### src/rtl/mlp_layer_sequencer.sv
// mlp_layer_sequencer: walks input neurons and weights for each output neuron of one MLP layer,
// pulsing accumulator clear on the first product and issuing one write per output neuron.
module mlp_layer_sequencer #(
  parameter int NA_W  = 12,
  parameter int WA_W  = 16,
  parameter int CNT_W = 12
) (
  input  logic             clk,
  input  logic             rst_n,
  input  logic             i_run,
  input  logic [CNT_W-1:0] i_num_in,
  input  logic [CNT_W-1:0] i_num_out,
  input  logic [NA_W-1:0]  i_in_base,
  input  logic [NA_W-1:0]  i_out_base,
  input  logic [WA_W-1:0]  i_w_base,
  output logic             o_busy,
  output logic             o_done_1,
  output logic [NA_W-1:0]  o_neuron_addr_1,
  output logic [WA_W-1:0]  o_weight_addr_1,
  output logic             o_reset_mult_acc_1,
  output logic [NA_W-1:0]  o_out_neuron_addr_1,
  output logic             o_write_neuron_1
);
  typedef enum logic [1:0] {S_IDLE, S_MAC, S_WRITE, S_DONE} state_t;
  state_t           r_state;
  logic             r_run_q, r_arm;
  logic [CNT_W-1:0] r_num_in, r_num_out, r_i, r_j;
  logic [NA_W-1:0]  r_in_base, r_out_base;
  logic             w_start, w_last_i, w_last_j;
  // r_arm blocks a start after reset until run has been seen low once
  assign w_start  = i_run & ~r_run_q & r_arm;
  assign w_last_i = r_i == r_num_in - CNT_W'(1);
  assign w_last_j = r_j == r_num_out - CNT_W'(1);
  always_ff @(posedge clk or negedge rst_n) begin
    if (!rst_n) begin
      r_state             <= S_IDLE;
      r_run_q             <= 1'b0;
      r_arm               <= 1'b0;
      r_num_in            <= '0;
      r_num_out           <= '0;
      r_in_base           <= '0;
      r_out_base          <= '0;
      r_i                 <= '0;
      r_j                 <= '0;
      o_busy              <= 1'b0;
      o_done_1            <= 1'b0;
      o_neuron_addr_1     <= '0;
      o_weight_addr_1     <= '0;
      o_reset_mult_acc_1  <= 1'b0;
      o_out_neuron_addr_1 <= '0;
      o_write_neuron_1    <= 1'b0;
    end else begin
      r_run_q <= i_run;
      if (!i_run) begin
        r_arm               <= 1'b1;
        r_state             <= S_IDLE;
        o_busy              <= 1'b0;
        o_done_1            <= 1'b0;
        o_neuron_addr_1     <= '0;
        o_weight_addr_1     <= '0;
        o_reset_mult_acc_1  <= 1'b0;
        o_out_neuron_addr_1 <= '0;
        o_write_neuron_1    <= 1'b0;
      end else begin
        case (r_state)
          S_IDLE: if (w_start) begin
            r_num_in   <= i_num_in;
            r_num_out  <= i_num_out;
            r_in_base  <= i_in_base;
            r_out_base <= i_out_base;
            r_i        <= '0;
            r_j        <= '0;
            if (i_num_in == '0 || i_num_out == '0) begin
              r_state  <= S_DONE;
              o_done_1 <= 1'b1;
            end else begin
              r_state            <= S_MAC;
              o_busy             <= 1'b1;
              o_neuron_addr_1    <= i_in_base;
              o_weight_addr_1    <= i_w_base;
              o_reset_mult_acc_1 <= 1'b1;
            end
          end
          S_MAC: begin
            o_reset_mult_acc_1 <= 1'b0;
            if (w_last_i) begin
              r_state             <= S_WRITE;
              o_write_neuron_1    <= 1'b1;
              o_out_neuron_addr_1 <= r_out_base + NA_W'(r_j);
            end else begin
              r_i             <= r_i + CNT_W'(1);
              o_neuron_addr_1 <= o_neuron_addr_1 + NA_W'(1);
              o_weight_addr_1 <= o_weight_addr_1 + WA_W'(1);
            end
          end
          S_WRITE: begin
            o_write_neuron_1 <= 1'b0;
            r_i              <= '0;
            if (w_last_j) begin
              r_state  <= S_DONE;
              o_busy   <= 1'b0;
              o_done_1 <= 1'b1;
            end else begin
              r_state            <= S_MAC;
              r_j                <= r_j + CNT_W'(1);
              o_neuron_addr_1    <= r_in_base;
              o_weight_addr_1    <= o_weight_addr_1 + WA_W'(1);
              o_reset_mult_acc_1 <= 1'b1;
            end
          end
          default: ;
        endcase
      end
    end
  end
endmodule

### config.mk
export PLATFORM = ihp-sg13g2
export DESIGN_NAME = mlp_layer_sequencer
export DESIGN_NICKNAME = d
export VERILOG_FILES = /design/src/rtl/mlp_layer_sequencer.sv
export SDC_FILE = /design/constraint.sdc
export NUM_CORES = 1
export LEC_CHECK = 0
export BUFFER_PORTS_ARGS = -buffer_cell sg13g2_buf_1
export CORE_MARGIN = 30
export CORE_UTILIZATION = 30
export DETAILED_ROUTE_END_ITERATION = 7
export GPL_TIMING_DRIVEN = 0
export PLACE_DENSITY_LB_ADDON = 0.2
export SKIP_CTS_REPAIR_TIMING = 1
export SLEW_MARGIN = 20
export SYNTH_ARGS = -nofsm -noshare
export SYNTH_HDL_FRONTEND = slang
export SYNTH_SLANG_ARGS = --single-unit
### constraint.sdc
create_clock -name clk -period 1.8 [get_ports clk]
set_input_delay 0.36 -clock clk [delete_from_list [all_inputs] [get_ports clk]]
set_output_delay 0.36 -clock clk [all_outputs]
set_load 0.02 [all_outputs]
==> results.md, run 1 <==
- Root buffer cell: buf_8
- Overall Power: 0.00947 W
- Worst-Skew Late Latency: 0.37 ns
- Slew margin rel.: 0.879
- Synth Register Bits: 120
- Filler cells: 2908
- Failing checks: fanout limit, setup timing
- Row count: 56
- Critical path fanouts, max: 8
- Area contributors post-synth: dfrbpq_1 43%, mux2_1 8.3%, o21ai_1 6.0%, nand2_1 4.1%, a21oi_1 3.9%
- TritonCTS clock tree: done
- Synth Flop Type: dfrbpq_1
- Cells after Synth: 880
- Wire per inst: 29.7 um
- Synth area leader: dfrbpq_1
- Count leader, synth: dfrbpq_1
- N_taps: 0
- CORE AREA: 44900 um^2
- Layout cell share with drive strength beyond 1: 0.118
- Post-synth top area share: 0.433
- Max VDD drop: 14.1 mV
- Via count of the first global-routing pass: 7062
- Routed WL: roughly 34000 um
- Period Utilization, post-route: 1.09
- Crit. End Element: flip-flop
- Slew @ Worst Pin: ~0.30 ns
- Worst Skew: 0.00599 ns
- Longest Clk Path Bufs: 3
- Routed Antenna Nets: 0
- Layout net count: between 1000 and 1500
- Full die area: 74400 um^2
- Post-place setup slack: -0.920 ns
- Final Non-Filler Cells: 1158
- Post-synth net total: about 950
- Post-layout min period: 1.97 ns
- Hold slack: 0.0995 ns
- RePlAce Congestion: roughly 0.49
- Number of diodes: 0
- Via density: 6.00
- Largest net degree at the start of global routing: 17
- Crit path arrival time: 2.20 ns
- Metal4 WL: 534 um
- Die H: about 270 um
- Initial antenna violation count: 0
- Num CTS Buffers: 49
- Status: finished, violations left
- Gr usage total: 0.0604
- CP Data Required Time: 2.03 ns
- P&R area growth vs syn: 28.3%
- Metal2 Routed Length: about 19000 um
- Slew Limit Fails: 0
- Max-fanout violation count: 1
- Initial DRC count: 314
- DRC: 0
- Initial Util: 0.302
- Placed Cells: 1055
- Final-report hold violation count: 0
- Die width: 273 um
- HPWL after DPL: about 26000 um
- Final setup violation count: 49
- Worst Hold Class: primary input to flip-flop
- Pwr dens: 544 nW/um^2
- Post-synth top cells: 120 x dfrbpq_1, 90 x o21ai_1, 76 x nand2_1
- Critical path launch point type: flip-flop
- IO Port Bufs: 110
- Synth Area per Inst: 15.4 um^2
- WL Metal3: around 15000 um
- Sequential fraction of the synthesis area: 0.433
- CP Class: flip-flop to flip-flop
- MaxCap Viol Count: 0
- Fin util: 0.388
- I/O pins: 111
- Number of vias in the routed layout: 6950
- Pre-antenna DRT Iters: 6
- LEAKAGE: 1810 nW
- Synth Warn #: 1
- Yosys cell types: 31
- GRT Residual Overflow: 0
- First-pass GRT wire length: approximately 50000 um
- Num Clock Sinks: 120
- RSZ-0062 raised after global routing: true
- Mapped Area: 13600 um^2
- H-Tree Depth: 5
- Clk pin slew, worst setup/hold paths: around 0.020 ns
- Final WS setup: -0.166 ns
- Max Freq: slightly above 500 MHz
-- metal layers --
| layer | vias up | track usage | part of all wire |
|---|---|---|---|
| Metal4 | 0 | 0 | 0.016 |
| Metal1 | 3686 | - | - |
| Metal3 | 95 | 0.0984 | 0.45 |
| Metal5 | - | 0 | 0 |
| Metal2 | 3169 | 0.148 | 0.54 |
-- through the flow --
| stage | TNS (ns) | area, um^2 |
|---|---|---|
| floorplan | 0 | 13600 |
| detailed placement | -40.87 | 14800 |
| finish | -4.02 | 17400 |
| CTS | -39.73 | 16400 |
| global placement | -250.15 | 14400 |
| global route | -10.84 | 17400 |
-- logic make-up after synthesis --
| family | after synthesis | share of synthesized area |
|---|---|---|
| buf+inv | 128 | 0.0738 |
| xor+xnor | 45 | 0.0481 |
| flops | 120 | 0.433 |
| mux | 62 | 0.0829 |
| compound gates | 210 | 0.155 |
| simple gates | 315 | 0.207 |
-- layout by cell type, fill, tap and decap left out, types with 20 or more instances in the layout --
cell type and count:
xnor2_1 32, a21o_1 33, nor2_1 67, o21ai_1 90
dfrbpq_1 110, and2_1 25, inv_1 62, nand3_1 23
buf_16 26, a22oi_1 20, buf_8 50, nand2_1 75
buf_2 26, buf_1 236, mux2_1 62, a21oi_1 52
nor3_1 23, nand2b_1 21
-- cell type report --
cell class	instances	area [um^2]	area share
multi-input combinational	632	6790	0.390
sequential	120	5900	0.339
timing repair buffer	225	2100	0.121
clock buffer	49	1500	0.0864
buffer	69	777	0.0446
inverter	55	301	0.0173
clock inverter	8	43.5	0.00250
-- flip-flops by register name (all words and copies together) (netlist names), 2 cells and up --
name and count:
r_j 12, o_neuron_addr_1 12, r_in_base 12, r_out_base 12, r_i 12, o_weight_addr_1 16
o_out_neuron_addr_1 12, r_num_in 12, r_num_out 12, r_state 2
-- critical path: stages (launching register included) --
cell and delay (ns):
dfrbpq_2 0.18, buf_8 0.08, or3_1 0.16, buf_8 0.08, or4_1 0.20, mux2_1 0.15
a22oi_1 0.14, nor3_1 0.08, a221oi_1 0.15, buf_2 0.13, nand2_2 0.07, buf_8 0.10
buf_16 0.08, buf_8 0.08, buf_16 0.08, o21ai_1 0.09
-- final timing paths --
check                           slack, ns  depth (start not counted)                      to                    from
max in group asynchronous            0.53                          5     o_weight_addr_1[11]                   rst_n
worst max register to register      -0.17                         15     o_weight_addr_1[14]            r_num_out[1]
min in group asynchronous            0.59                          3  o_out_neuron_addr_1[9]                   rst_n
worst min register to register       0.28                          2  o_out_neuron_addr_1[7]  o_out_neuron_addr_1[7]
worst max-delay path                -0.17                         15     o_weight_addr_1[14]            r_num_out[1]
worst min-delay path                  0.1                          1                 r_run_q                   i_run
-- where the power goes --
group          internal, W  switching [W]
clock network      0.00264        0.00109
logic             0.000735       0.000743
registers          0.00407       0.000183
(Power assumes the default switching activity.)
==> run 2: changes to the inputs <==
--- a/config.mk
+++ b/config.mk
@@ -9,7 +9,6 @@
 export CORE_MARGIN = 30
 export CORE_UTILIZATION = 30
 export DETAILED_ROUTE_END_ITERATION = 7
-export GPL_TIMING_DRIVEN = 0
 export PLACE_DENSITY_LB_ADDON = 0.2
 export SKIP_CTS_REPAIR_TIMING = 1
 export SLEW_MARGIN = 20
==> results.md, run 2 (synthesis results as in run 1) <==
- Worst-Skew Late Latency: between 0.3 and 0.4 ns
- H-Tree Depth: 5
- Fin util: 0.372
- CP peak stage delay: 0.25 ns
- Area of the multi-input gates: 6780 um^2
- Crit. End Element: flip-flop
- Crit-path leading delay family: simple AND/OR/NAND/NOR gates
- P&R area growth vs syn: 22.9%
- Hold_sp: i_out_base[1]
- Net Sw Frac: 0.211
- Pre-antenna DRT Iters: 4
- TritonCTS clock tree: done
- RePlAce Congestion: 0.487
- Die H: 273 um
- I/O pins: 111
- Flip-flop count of the largest register, all copies and words added: 16
- R2R setup slack: -0.03 ns
- Full die area: 74400 um^2
- Max VDD drop: 11.4 mV
- RSZ-0062 raised after global routing: true
- CP Class: flip-flop to flip-flop
- Filler cells: 2890
- Clk pin slew, worst setup/hold paths: about 0.03 ns
- Most frequent cells in the layout: 211 x buf_1, 116 x dfrbpq_1, 90 x o21ai_1
- Slew margin rel.: 0.837
- CP Data Required Time: 2.03 ns
- Num Clock Sinks: 120
- Final WS setup: -0.0270 ns
- Flop pwr share: 0.461
- Gr usage total: 0.0548
- Initial Util: 0.302
- Critical path launch point type: flip-flop
- Hold slack: 0.159 ns
- Biggest register: o_weight_addr_1
- Final Non-Filler Cells: about 1100
- Slew @ Worst Pin: 0.409 ns
- GRT Residual Overflow: 0
- Final setup violation count: 18
- Final-report hold violation count: 0
- Stages on worst setup path: 11
- Dpl cell area: 14800 um^2
- Pwr dens: roughly 560 nW/um^2
- Critical path capture point: o_neuron_addr_1[3]
- Num CTS Buffers: 49
- Hold path depth: 3
- Post-route design area: approximately 17000 um^2
- Largest net degree at the start of global routing: 17
- Worst-path cell chain: or4_1, nor4_2, xnor2_1, o21ai_1, and4_1, a221oi_1, buf_8, nand2_2, buf_8, buf_2, o21ai_1
- Slew Limit Fails: 0
- HPWL after DPL: 24200 um
- Die width: 273 um
- Worst Skew: 0.00835 ns
- Max Freq: around 550 MHz
- First-pass GRT wire length: 46800 um
- Crit path arrival time: roughly 2.1 ns
- Layout net count: 1173
- Endpoint of the worst register-to-register path: o_neuron_addr_1[3]
- Beginning of the critical path: r_num_in[6]
- Row count: 56
- Initial DRC count: 346
- Period Utilization, post-route: 1.02
- IO Port Bufs: between 100 and 150
- Status: finished, violations left
- N_taps: 0
- Internal power consumption: 0.00733 W
- Via density: 6.04
- Clock group share of total power: 0.401
- Initial antenna violation count: 0
- Worst Hold Class: primary input to flip-flop
- Routed Antenna Nets: 0
- Post-layout min period: 1.83 ns
- Number of diodes: 0
- Critical path fanouts, max: 6
- Wire per inst: roughly 28 um
- Switch Pwr: between 0.0015 and 0.002 W
- Number of vias in the routed layout: between 6000 and 7000
- Logic pwr share: 0.137
- Max-fanout violation count: 1
- Failing checks: fanout limit, setup timing
- R2r startpoint: r_num_in[6]
- MaxCap Viol Count: 0
- Placed Cells: 1046
- Most common cell after layout, fill and taps aside: buf_1
- Via count of the first global-routing pass: between 6000 and 7000
- Root buffer cell: buf_8
- Worst R2R Path Depth: 11
- Longest Clk Path Bufs: 3
- LEAKAGE: 1860 nW
- Highest-delay cell along the critical path: a221oi_1
- Layout cell share with drive strength beyond 1: 0.0944
- Routed WL: 30700 um
- CP bufs+invs: 3
- Seq. cell area: between 5000 and 6000 um^2
- CORE AREA: roughly 45000 um^2
- DRC: 0
-- run 2: worst register-to-register path: stages, from the launching register on --
cell and delay, ns:
dfrbpq_2 0.18, or4_1 0.22, nor4_2 0.19, xnor2_1 0.15
o21ai_1 0.11, and4_1 0.12, a221oi_1 0.25, buf_8 0.15
nand2_2 0.06, buf_8 0.10, buf_2 0.09, o21ai_1 0.08
-- run 2: power groups by stage --
stage	combinational, W	sequential (W)	clock [W]
4_1_cts	0.00121	0.00429	0.00379
3_3_place_gp	0.00120	0.00431	0
3_5_place_dp	0.00120	0.00431	0
5_1_grt	0.00141	0.00433	0.00394
2_1_floorplan	0.000871	0.00426	0
6_report	0.00128	0.00429	0.00373
-- run 2: final cells by class --
cell class | instances | area share
Clock buffer | 49 | 0.0901
Multi-Input combinational cell | 632 | 0.406
Timing Repair Buffer | 248 | 0.130
Clock inverter | 8 | 0.00261
Inverter | 55 | 0.0179
Sequential cell | 120 | 0.353
-- run 2: stage by stage --
stage	TNS, ns	power, W	worst slack, ns
finish	-0.236	0.00929	-0.0270
global route	-3.68	0.00968	-0.140
CTS	-2.12	0.00929	-0.145
detailed placement	-1.78	0.00551	-0.130
global placement	-1.45	0.00551	-0.125
floorplan	0	0.00513	0.165
-- run 2: worst min-delay path by stage --
stage / endpoint / slack (ns)
after CTS: r_out_base[1] / 0.13
after floorplan: r_arm / 0.26
after global routing: r_out_base[4] / 0.14
final: r_out_base[1] / 0.16
after detailed placement: o_out_neuron_addr_1[1] / 0.27
after global placement: o_out_neuron_addr_1[1] / 0.27
-- run 2: layer usage --
layer | vias to the layer above | wire (um) | GRT usage
Metal1 | 3590 | - | -
Metal2 | 3040 | 16900 | 0.136
Metal3 | 78 | 13400 | 0.0881
Metal4 | 5 | 328 | 0
Metal5 | - | 16 | 0
